## src/rtl/look_ahead_pkg.sv

```systemverilog
// Shared constants and the flattened 4-bit carry-lookahead equations.
package look_ahead_pkg;

  localparam int unsigned GRP_W = 4;

  // Intra-group carries c1..c3 as flat sum-of-products, no ripple.
  function automatic logic [3:1] cla4_carries(input logic [3:0] g,
                                              input logic [3:0] p,
                                              input logic       c0);
    logic [3:1] c;
    c[1] = g[0] | (p[0] & c0);
    c[2] = g[1] | (p[1] & g[0]) | (p[1] & p[0] & c0);
    c[3] = g[2] | (p[2] & g[1]) | (p[2] & p[1] & g[0]) | (p[2] & p[1] & p[0] & c0);
    return c;
  endfunction

endpackage

```

## src/rtl/look_ahead_cla_block_4.sv

```systemverilog
// 4-bit lookahead cell: sum plus group propagate/generate for the next level.
module cla_block_4
  import look_ahead_pkg::*;
(
  input  logic [3:0] a,
  input  logic [3:0] b,
  input  logic       cin,
  output logic [3:0] s,
  output logic       pg,
  output logic       gg
);

  logic [3:0] p;
  logic [3:0] g;
  logic [3:1] c;

  // Bit propagate/generate and flattened intra-group carries.
  assign p = a ^ b;
  assign g = a & b;
  assign c = cla4_carries(g, p, cin);

  // Sum bits and group terms exported to the second lookahead level.
  assign s  = p ^ {c[3:1], cin};
  assign pg = &p;
  assign gg = g[3] | (p[3] & g[2]) | (p[3] & p[2] & g[1]) | (p[3] & p[2] & p[1] & g[0]);

endmodule

```

## src/rtl/look_ahead.sv

```systemverilog
// Two-level carry-lookahead adder with combinational and registered results.
module look_ahead
  import look_ahead_pkg::*;
#(
  parameter int unsigned WIDTH = 4
) (
  input  logic             clk,
  input  logic             rst,
  input  logic [WIDTH-1:0] A,
  input  logic [WIDTH-1:0] B,
  input  logic             Cin,
  output logic [WIDTH-1:0] S,
  output logic             Cout,
  output logic             P_grp,
  output logic             G_grp,
  output logic [WIDTH-1:0] S_q,
  output logic             Cout_q
);

  localparam int unsigned NGRP = WIDTH / GRP_W;

  if (WIDTH % GRP_W != 0) begin : g_width_check
    $error("look_ahead: WIDTH must be a multiple of 4");
  end

  logic [NGRP-1:0] pg;
  logic [NGRP-1:0] gg;
  logic [NGRP:0]   gc;
  logic            c_acc;
  logic            c_prod;
  logic            g_acc;
  logic            g_prod;

  // One lookahead cell per 4-bit slice; carry-in from the second level.
  for (genvar i = 0; i < NGRP; i++) begin : g_grp
    cla_block_4 u_blk (
      .a  (A[GRP_W*i +: GRP_W]),
      .b  (B[GRP_W*i +: GRP_W]),
      .cin(gc[i]),
      .s  (S[GRP_W*i +: GRP_W]),
      .pg (pg[i]),
      .gg (gg[i])
    );
  end

  // Second level: each group carry-in as a flat OR of generate/propagate products.
  always_comb begin
    gc     = '0;
    c_acc  = 1'b0;
    c_prod = 1'b0;
    for (int k = 0; k <= int'(NGRP); k++) begin
      c_acc = 1'b0;
      for (int j = 0; j < k; j++) begin
        c_prod = gg[j];
        for (int m = j + 1; m < k; m++) c_prod = c_prod & pg[m];
        c_acc = c_acc | c_prod;
      end
      c_prod = Cin;
      for (int m = 0; m < k; m++) c_prod = c_prod & pg[m];
      gc[k] = c_acc | c_prod;
    end
  end

  // Top-level group generate, independent of Cin.
  always_comb begin
    g_acc  = 1'b0;
    g_prod = 1'b0;
    for (int j = 0; j < int'(NGRP); j++) begin
      g_prod = gg[j];
      for (int m = j + 1; m < int'(NGRP); m++) g_prod = g_prod & pg[m];
      g_acc = g_acc | g_prod;
    end
  end

  assign Cout  = gc[NGRP];
  assign P_grp = &pg;
  assign G_grp = g_acc;

  // Registered copy of the result; reset has priority over data.
  always_ff @(posedge clk) begin
    if (rst) begin
      S_q    <= '0;
      Cout_q <= 1'b0;
    end else begin
      S_q    <= S;
      Cout_q <= Cout;
    end
  end

endmodule

```

## config.mk

```make
export PLATFORM = ihp-sg13g2
export DESIGN_NAME = look_ahead
export DESIGN_NICKNAME = d
export VERILOG_FILES = /design/src/rtl/look_ahead_pkg.sv /design/src/rtl/look_ahead_cla_block_4.sv /design/src/rtl/look_ahead.sv
export SDC_FILE = /design/constraint.sdc
export NUM_CORES = 1
export LEC_CHECK = 0
export BUFFER_PORTS_ARGS = -buffer_cell sg13g2_buf_2
export CAP_MARGIN = 5
export CORE_AREA = 18 18 81 84
export CTS_CLUSTER_DIAMETER = 150
export DETAILED_ROUTE_END_ITERATION = 8
export DIE_AREA = 0 0 99 102
export PLACE_DENSITY = 0.49
export SLEW_MARGIN = 30
export SYNTH_ARGS = -nofsm -noshare
export SYNTH_HDL_FRONTEND = slang
export SYNTH_SLANG_ARGS = --single-unit
```

## constraint.sdc

```tcl
create_clock -name clk -period 0.9 [get_ports clk]
set_input_delay 0.135 -clock clk [delete_from_list [all_inputs] [get_ports clk]]
set_output_delay 0.135 -clock clk [all_outputs]
set_load 0.01 [all_outputs]
```

==> metrics.md, run 1 <==
| Metric | Value |
|---|---|
| Max-Cap Viols | `0` |
| Tapcells | `0` |
| Critical Path RT | `760 ps` |
| Antenna Violating Nets Remaining | `0` |
| Violated checks | `negative setup slack` |
| Final max-slew violation count | `0` |
| Final worst slack | `-111 ps` |
| Crit share post-route | `112%` |
| Final hold vios | `0` |
| Chip height | `102 um` |
| Vias in the first global route | `527` |
| Initial antenna violation count | `0` |
| Syn Area/Cell | `13.7 um2` |
| Vias per cell | `4.68` |
| First-pass GRT wire length | `3230 um` |
| Initial core utilization | `19.4%` |
| Clock Tree Buf Depth | `2` |
| Clock sink count | `5` |
| Port Buffers | `22` |
| Setup CP Type | `primary input to output pin` |
| DIE WIDTH | `99 um` |
| RSZ-0062 raised after global routing | `yes` |
| Routed WL | `2040 um` |
| Post-route insts no fill | `108` |
| CP Launch Type | `primary input` |
| Netlist cell types | `18` |
| CTS buffer count | `3` |
| Worst hold path class | `primary input to register` |
| Clock Tree Root | `buf_2` |
| Global route overflow | `0` |
| Hold Buf Count CTS | `0` |
| WHS | `141 ps` |
| Register area share after synthesis | `31.5%` |
| F_max | `0.989 GHz` |
| Final Net Count | `120` |
| GR Util Metal2 | `8.70%` |
| Global Route Metal4 Usage | `0%` |
| Gp weighted congestion | `0.471` |
| Avg WL per Cell | `18.9 um` |
| Maximum VDD drop | `735 uV` |
| Min cycle time layout | `1010 ps` |
| Number of DRC markers in iteration 0 | `47` |
| CP Capture Type | `output pin` |
| Yosys Warn Count | `1` |
| Core area | `0.00401 mm2` |
| Antenna Cells | `0` |
| Pin count of the biggest net entering global routing | `9` |
| Worst slew pin tran | `172 ps` |
| Max Fanout on Critical Path | `3` |
| Mapped cell area | `778 um2` |
| Worst EP arrival | `880 ps` |
| Max-fanout violation count | `0` |
| Grt peak-use layer | `Metal2` |
| Pwr dens | `534 mW/mm2` |
| Post-Syn Instances | `57` |
| First-pass DRT Iterations | `4` |
| HPWL Detailed | `1660 um` |
| Status | `complete, but fails checks` |
| Worst-path clk slew | `40 ps` |
| Gr usage total | `2.89%` |
| Metal3 Use GR | `3.42%` |
| Area grow syn2layout | `70.2%` |
| Share of cells above drive strength 1 | `33.3%` |
| # DRC | `0` |
| CTS tree | `done` |
| Setup Viol. Count Final | `6` |
| Pleak | `0.174 uW` |
| I/O pin total | `23` |
| Slew headroom | `93.1%` |
| Synthesis-stage register bit count | `5` |
| Die Area | `0.0101 mm2` |
| Via count | `505` |
| H-tree levels | `1` |
| Placed cell count | `100` |
| FP Rows | `17` |
## state kept, by name, indices dropped and copies added, names as in the netlist
register,count
Cout_q,1
S_q,4
## cell families (layout without fill, tap and decap cells)
group                  count (synthesis)  after routing  synth area share, %
buffers and inverters                  5             52                 5.83
XOR/XNOR                               7              7                 13.1
other                                  1              5                0.933
AND/OR/NAND/NOR                       25             25                 29.8
flip-flops                             5              5                 31.5
AO/OA/AOI/OAI                         14             14                 18.9
## worst paths after layout
path	startpoint	endpoint	slack, ps	cells past startpoint
max	B[0]	S[3]	-110	7
min	rst	S_q[2]$_SDFF_PP0_	140	2
## per-layer routing
layer,up-vias,wire length (um)
Metal4,0,11
Metal1,299,-
Metal5,-,0
Metal2,202,1260
Metal3,4,763
## Yosys cell counts (all sizes together)
library cell / n / area [um2]
a21o: 2 / 25.4
a21oi: 3 / 27.2
a221oi: 1 / 14.5
a22oi: 4 / 43.4
and2: 1 / 9.07
buf: 2 / 29.0
dfrbpq: 5 / 245
inv: 3 / 16.3
nand2: 8 / 58.1
nand3: 3 / 27.2
nor2: 4 / 29.0
nor2b: 3 / 27.2
nor3: 3 / 27.2
nor4: 3 / 54.4
o21ai: 4 / 36.3
tiehi: 1 / 7.26
xnor2: 7 / 102
## cell type report
class	count	area, um2
fill	285	2690
clock inverter	1	5.44
inverter	3	16.3
tie	5	36.3
clock buffer	3	27.2
sequential	5	245
timing repair buffer	45	483
multi-input combinational	46	512
## where the power goes
group          internal [uW]  switching, uW  total (uW)
sequential               328           2.93         331
clock                   68.6           56.2         125
combinational            134            117         251
## worst max-delay path, cell delays in order
cell	delay, ps
buf_16	60
o21ai_1	160
buf_2	130
a21o_1	110
a221oi_1	100
nor2_1	90
buf_2	100
## cell usage in the layout, fill, tap and decap left out, types with 3 or more instances in the layout
master and count:
buf_2 26, buf_1 19, xnor2_1 7, nand2_1 6, dfrbpq_1 5, tiehi 5, o21ai_1 4, a22oi_1 4
nor2_1 4, inv_1 4, nor4_2 3, nand3_1 3, nor2b_1 3, buf_16 3
## stage by stage
| step | area [um2] | utilization (%) | TNS [ps] | power (uW) | worst slack (ps) |
|---|---|---|---|---|---|
| 6_report | 1320 | 33.0 | -367 | 708 | -111 |
| 5_1_grt | 1320 | 33.0 | -833 | 754 | -176 |
| 4_1_cts | 1290 | 32.2 | -399 | 706 | -111 |
| 3_5_place_dp | 1120 | 27.9 | -546 | 548 | -135 |
| 3_3_place_gp | 1120 | 27.9 | -331 | 546 | -92.0 |
| 2_1_floorplan | 807 | - | 0 | 441 | 37.2 |
## repair_timing
item	CTS	global route
gates resized for setup	9	4
pin swaps	5	1
setup buffers	3	1
endpoints found under the setup margin	5	9
gates cloned	0	0
(Power assumes the default switching activity.)
==> inputs of run 2 (changes only) <==
Clock period 0.9 ns to 1.3 ns, I/O delays scaled along.
==> run 2 against run 1 <==
Against the previous run:
- the flow now finishes without violations
- utilization down 7.1 points
- total power is 36% lower
- cell count is 18% lower
- worst setup slack better by 280 ps
- die area unchanged
- sequential share of layout area rose by 5.0 points
- wire length decreased by 13%
- combinational power down 47%
- critical path depth stayed put
- non-clock buffer count decreased by 19
- critical path type unchanged
- highest routed layer unchanged
==> metrics.md, run 2 (same netlist as run 1, synthesis figures left out) <==
| Metric | Value |
|---|---|
| Status | `complete, no violations` |
| Antenna Violating Nets Remaining | `0 (unchanged)` |
| Max reg flops | `4 (unchanged)` |
| # DRC | `0 (unchanged)` |
| Max-Cap Viols | `0 (unchanged)` |
| CTS tree | `done` |
| F_max | `0.887 GHz` |
| Initial antenna violation count | `0 (unchanged)` |
| Clock Tree Root | `buf_2` |
| Worst Setup SP | `Cin` |
| Vias per cell | `4.90 (+4.8%)` |
| Worst EP arrival | `930 ps (+50 ps)` |
| Core area | `0.00401 mm2 (unchanged)` |
| Number of DRC markers in iteration 0 | `34 (-28%)` |
| Metal4 routed WL | `5 um (-55%)` |
| Cts repair resizes | `0 (-9)` |
| Via count | `436 (-14%)` |
| Pin count of the biggest net entering global routing | `9 (unchanged)` |
| CP endpoint | `S[3]` |
| CTS buffer count | `3 (unchanged)` |
| Initial core utilization | `19.4% (unchanged)` |
| Crit share post-route | `86.7%` |
| FP Rows | `17 (unchanged)` |
| Final hold vios | `0 (unchanged)` |
| Most frequent cells in the layout | `buf_2 (26), nand2_1 (8), xnor2_1 (7)` |
| Slew headroom | `92.9% (-0.27 points)` |
| Avg WL per Cell | `20.0 um (+5.9%)` |
| Reg with most FFs | `S_q` |
| Worst slew pin tran | `179 ps (+6.80 ps)` |
| Critical Path RT | `1110 ps (+350 ps)` |
| Top routing layer used | `Metal4` |
| Pleak | `0.186 uW (+7.0%)` |
| Vias in the first global route | `441 (-16%)` |
| DP Area | `1000 um2 (-11%)` |
| Share of cells above drive strength 1 | `31.5% (-1.9 points)` |
| Setup Viol. Count Final | `0 (-6)` |
| Cell area after layout | `0.00104 mm2 (-21%)` |
| Biggest regs | `S_q: 4 flops, Cout_q: 1 flops` |
| Area grow syn2layout | `33.8%` |
| Chip height | `102 um (unchanged)` |
| Total power | `452 uW (-36%)` |
| Min cycle time layout | `1130 ps` |
| Post-route insts no fill | `89 (-18%)` |
| Gr usage total | `2.57% (-0.32 points)` |
| Final max-slew violation count | `0 (unchanged)` |
| HPWL Detailed | `1500 um (-9.5%)` |
| Metal3 wire length | `681 um (-11%)` |
| Clock sink count | `5 (unchanged)` |
| TNS Setup | `0 ps (+367 ps)` |
| RSZ-0062 raised after global routing | `no` |
| Die Area | `0.0101 mm2 (unchanged)` |
| Pwr dens | `434 mW/mm2 (-19%)` |
| H-tree levels | `1 (unchanged)` |
| Worst hold path class | `primary input to register` |
| Tapcells | `0 (unchanged)` |
| Max-fanout violation count | `0 (unchanged)` |
| I/O pin total | `23 (unchanged)` |
| Commonest non-fill, non-tap cell in the layout | `buf_2` |
| First-pass GRT wire length | `2710 um (-16%)` |
| CP Capture Type | `output pin` |
| Global route overflow | `0 (unchanged)` |
| WL Metal2 | `1090 um (-13%)` |
| Setup CP Type | `primary input to output pin` |
| Final Net Count | `101 (-16%)` |
| DIE WIDTH | `99 um (unchanged)` |
| Maximum VDD drop | `1400 uV (+90%)` |
| Clock Tree Buf Depth | `2 (unchanged)` |
| Routed WL | `1780 um (-13%)` |
| Final core utilization | `26.0% (-7.1 points)` |
| First-pass DRT Iterations | `4 (unchanged)` |
| Gp weighted congestion | `0.472 (+0.30%)` |
| Placed cell count | `84 (-16%)` |
| Max Fanout on Critical Path | `5 (+2)` |
| Antenna Cells | `0 (unchanged)` |
| Port Buffers | `22 (unchanged)` |
| Worst-path clk slew | `40 ps (about the same)` |
| CP Launch Type | `primary input` |
run 2: cell count changes in the layout (fill, tap and decap cells not counted), sizes merged:
cell / delta
buf: -19
run 2: through the flow:
stage | worst slack [ps] | hold slack, ps
2_1_floorplan | 317 | 248
3_3_place_gp | 122 | 353
3_5_place_dp | 102 | 351
4_1_cts | 96.3 | 195
5_1_grt | 74.7 | 200
6_report | 173 | 192
run 2: critical path, cell delays in order:
cell and delay, ps:
buf_2 80, o21ai_1 100, buf_2 120, a22oi_1 120
nor4_2 170, nor2_1 70, buf_2 90
run 2: cell type report:
type | count | area [um2]
flip-flops and latches | 5 | 245
fillers | 303 | 2970
tie cells | 5 | 36.3
repair buffers | 26 | 230
clock buffers | 3 | 27.2
inverters | 3 | 16.3
multi-input cells | 46 | 481
clock inverters | 1 | 5.44
run 2: where the power goes:
part           total (uW)  switching (uW)  internal (uW)
combinational         134            70.5           63.1
sequential            229            2.05            227
clock                88.6            40.8           47.5
run 2: metal layers:
layer | GRT usage [%] | vias to the layer above
Metal1 | - | 261
Metal5 | 0 | -
Metal2 | 7.15 | 173
Metal3 | 3.49 | 2
Metal4 | 0 | 0
run 2: repair_timing:
action | in CTS | in global routing
endpoints found under the setup margin | 0 | 2
setup buffers | 0 | 1
hold buffers | 0 | 0
run 2: how the worst min path moves through the flow:
| stage | from | endpoint | cells past startpoint |
|---|---|---|---|
| after global placement | rst | S_q[2]$_SDFF_PP0_ | 2 |
| final | rst | S_q[1]$_SDFF_PP0_ | 2 |
| after floorplan | rst | S_q[0]$_SDFF_PP0_ | 1 |
| after global routing | rst | S_q[1]$_SDFF_PP0_ | 2 |
| after CTS | rst | S_q[1]$_SDFF_PP0_ | 2 |
| after detailed placement | rst | S_q[1]$_SDFF_PP0_ | 2 |
==> inputs of run 3 (changes only) <==
Settings changed: PLACE_DENSITY 0.49 to 0.39.
==> run 3 against run 2 <==
Against the previous run:
- fmax is 5.4% lower
- die area stayed put
- critical path type unchanged
- via count is 1.1% higher
- global-route usage is 0.083 points higher
- count of clock-buffer cells in the layout stayed put
==> metrics.md, run 3 (same netlist as run 1, synthesis figures left out) <==
| Metric | Value |
|---|---|
| Status | `complete, no violations` |
| Pleak | `0.186 uW (about the same)` |
| Avg WL per Cell | `20.5 um (+2.7%)` |
| Total power | `448 uW (-0.90%)` |
| Global route overflow | `0 (unchanged)` |
| RSZ-0062 raised after global routing | `no` |
| First-pass GRT wire length | `2870 um (+5.6%)` |
| Die Area | `0.0101 mm2 (unchanged)` |
| Clock sink count | `5 (unchanged)` |
| Metal3 wire length | `860 um (+26%)` |
| Routed WL | `1810 um (+1.5%)` |
| Post-CTS Setup Bufs | `0 (unchanged)` |
| Filler Cells Inserted | `307 (+1.3%)` |
| Antenna Cells | `0 (unchanged)` |
| Worst Setup SP | `B[0]` |
| # DRC | `0 (unchanged)` |
| Area grow syn2layout | `32.6%` |
| Max-fanout violation count | `0 (unchanged)` |
| Vias in the first global route | `487 (+10%)` |
| Reg with most FFs | `S_q` |
| Gp weighted congestion | `0.510 (+8.0%)` |
| CP endpoint | `S[3]` |
| First-pass DRT Iterations | `3 (-1)` |
| Clock Tree Root | `buf_2` |
| Port Buffers | `22 (unchanged)` |
| F_max | `0.839 GHz (-5.4%)` |
| Core area | `0.00401 mm2 (unchanged)` |
| Hold Path Depth | `2 (unchanged)` |
| Commonest non-fill, non-tap cell in the layout | `buf_2` |
| WHS | `198 ps (+6.09 ps)` |
| Clock Tree Buf Depth | `2 (unchanged)` |
| DP Area | `1000 um2 (unchanged)` |
| Tapcells | `0 (unchanged)` |
| Worst EP arrival | `1000 ps (+70 ps)` |
| Most frequent cells in the layout | `buf_2 (25), nand2_1 (8), xnor2_1 (7)` |
| Number of DRC markers in iteration 0 | `35 (+2.9%)` |
| Crit share post-route | `91.7% (+5.0 points)` |
| Maximum VDD drop | `583 uV (-58%)` |
| Hold Buf Count CTS | `0 (unchanged)` |
| Initial antenna violation count | `0 (unchanged)` |
| Top routing layer used | `Metal3` |
| Via count | `441 (+1.1%)` |
| TNS Setup | `0 ps (unchanged)` |
| Worst-path clk slew | `30 ps (about the same)` |
| Final max-slew violation count | `0 (unchanged)` |
| Metal4 routed WL | `0 um (-100%)` |
| Slew headroom | `91.1% (-1.8 points)` |
| Pin count of the biggest net entering global routing | `9 (unchanged)` |
| I/O pin total | `23 (unchanged)` |
| Setup CP Type | `primary input to output pin` |
| CTS tree | `done` |
| DIE WIDTH | `99 um (unchanged)` |
| CP Capture Type | `output pin` |
| Chip height | `102 um (unchanged)` |
| HPWL Detailed | `1550 um (+3.4%)` |
| Cell area after layout | `0.00103 mm2 (-0.87%)` |
| Worst slew pin tran | `223 ps (+44.6 ps)` |
| CTS buffer count | `3 (unchanged)` |
| Max reg flops | `4 (unchanged)` |
| H-tree levels | `1 (unchanged)` |
| Antenna Violating Nets Remaining | `0 (unchanged)` |
| Gr usage total | `2.65% (+0.083 points)` |
| Final hold vios | `0 (unchanged)` |
| Min cycle time layout | `1190 ps (+64.4 ps)` |
| Share of cells above drive strength 1 | `30.7% (-0.78 points)` |
| Vias per cell | `5.01 (+2.3%)` |
| Final core utilization | `25.7% (-0.23 points)` |
| Initial core utilization | `19.4% (unchanged)` |
| Biggest regs | `S_q: 4 flops, Cout_q: 1 flops` |
| CP Launch Type | `primary input` |
| Final Net Count | `100 (-0.99%)` |
| FP Rows | `17 (unchanged)` |
| Pwr dens | `434 mW/mm2 (about the same)` |
| Max Fanout on Critical Path | `5 (unchanged)` |
| Worst hold path class | `primary input to register` |
| Critical Path RT | `1110 ps (about the same)` |
| Setup Viol. Count Final | `0 (unchanged)` |
| Cts repair resizes | `0 (unchanged)` |
| Max-Cap Viols | `0 (unchanged)` |
| WL Metal2 | `946 um (-13%)` |
run 3: cell count changes in the layout (fill, tap and decap cells not counted), sizes merged:
cell | before | now
buf | 29 | 28
run 3: per-stage QoR:
stage / instances / worst slack [ps]
2_1_floorplan: 61 / 317
3_3_place_gp: 84 / 106
3_5_place_dp: 84 / 107
4_1_cts: 88 / 102
5_1_grt: 88 / 30.4
6_report: 88 / 108
run 3: worst min path at each step:
stage / slack, ps / start / end
after floorplan: 250 / rst / S_q[0]$_SDFF_PP0_
after global placement: 360 / rst / S_q[0]$_SDFF_PP0_
after detailed placement: 350 / rst / S_q[0]$_SDFF_PP0_
after CTS: 200 / rst / S_q[0]$_SDFF_PP0_
after global routing: 200 / rst / S_q[0]$_SDFF_PP0_
final: 200 / rst / S_q[0]$_SDFF_PP0_
run 3: cell type report:
class / instances / area, um2 / share of cell area, %
clock buffers: 3 / 27.2 / 2.64
clock inverters: 1 / 5.44 / 0.527
inverters: 3 / 16.3 / 1.58
multi-input cells: 46 / 481 / 46.6
flip-flops and latches: 5 / 245 / 23.7
tie cells: 5 / 36.3 / 3.51
repair buffers: 25 / 221 / 21.4
run 3: per-layer routing:
layer / global-route usage (%) / vias up
Metal5: 0 / -
Metal3: 4.05 / 0
Metal2: 6.82 / 183
Metal4: 0 / 0
Metal1: - / 258
run 3: critical path, stage by stage:
cell and delay (ps):
buf_2 80, o21ai_1 210, a22oi_1 180, nor4_2 170
nor2_1 70, buf_2 90
run 3: where the power goes:
part / internal, uW / switching (uW)
registers: 227 / 1.91
clock network: 47.5 / 37.5
logic: 62.2 / 70.8
total: 337 / 110
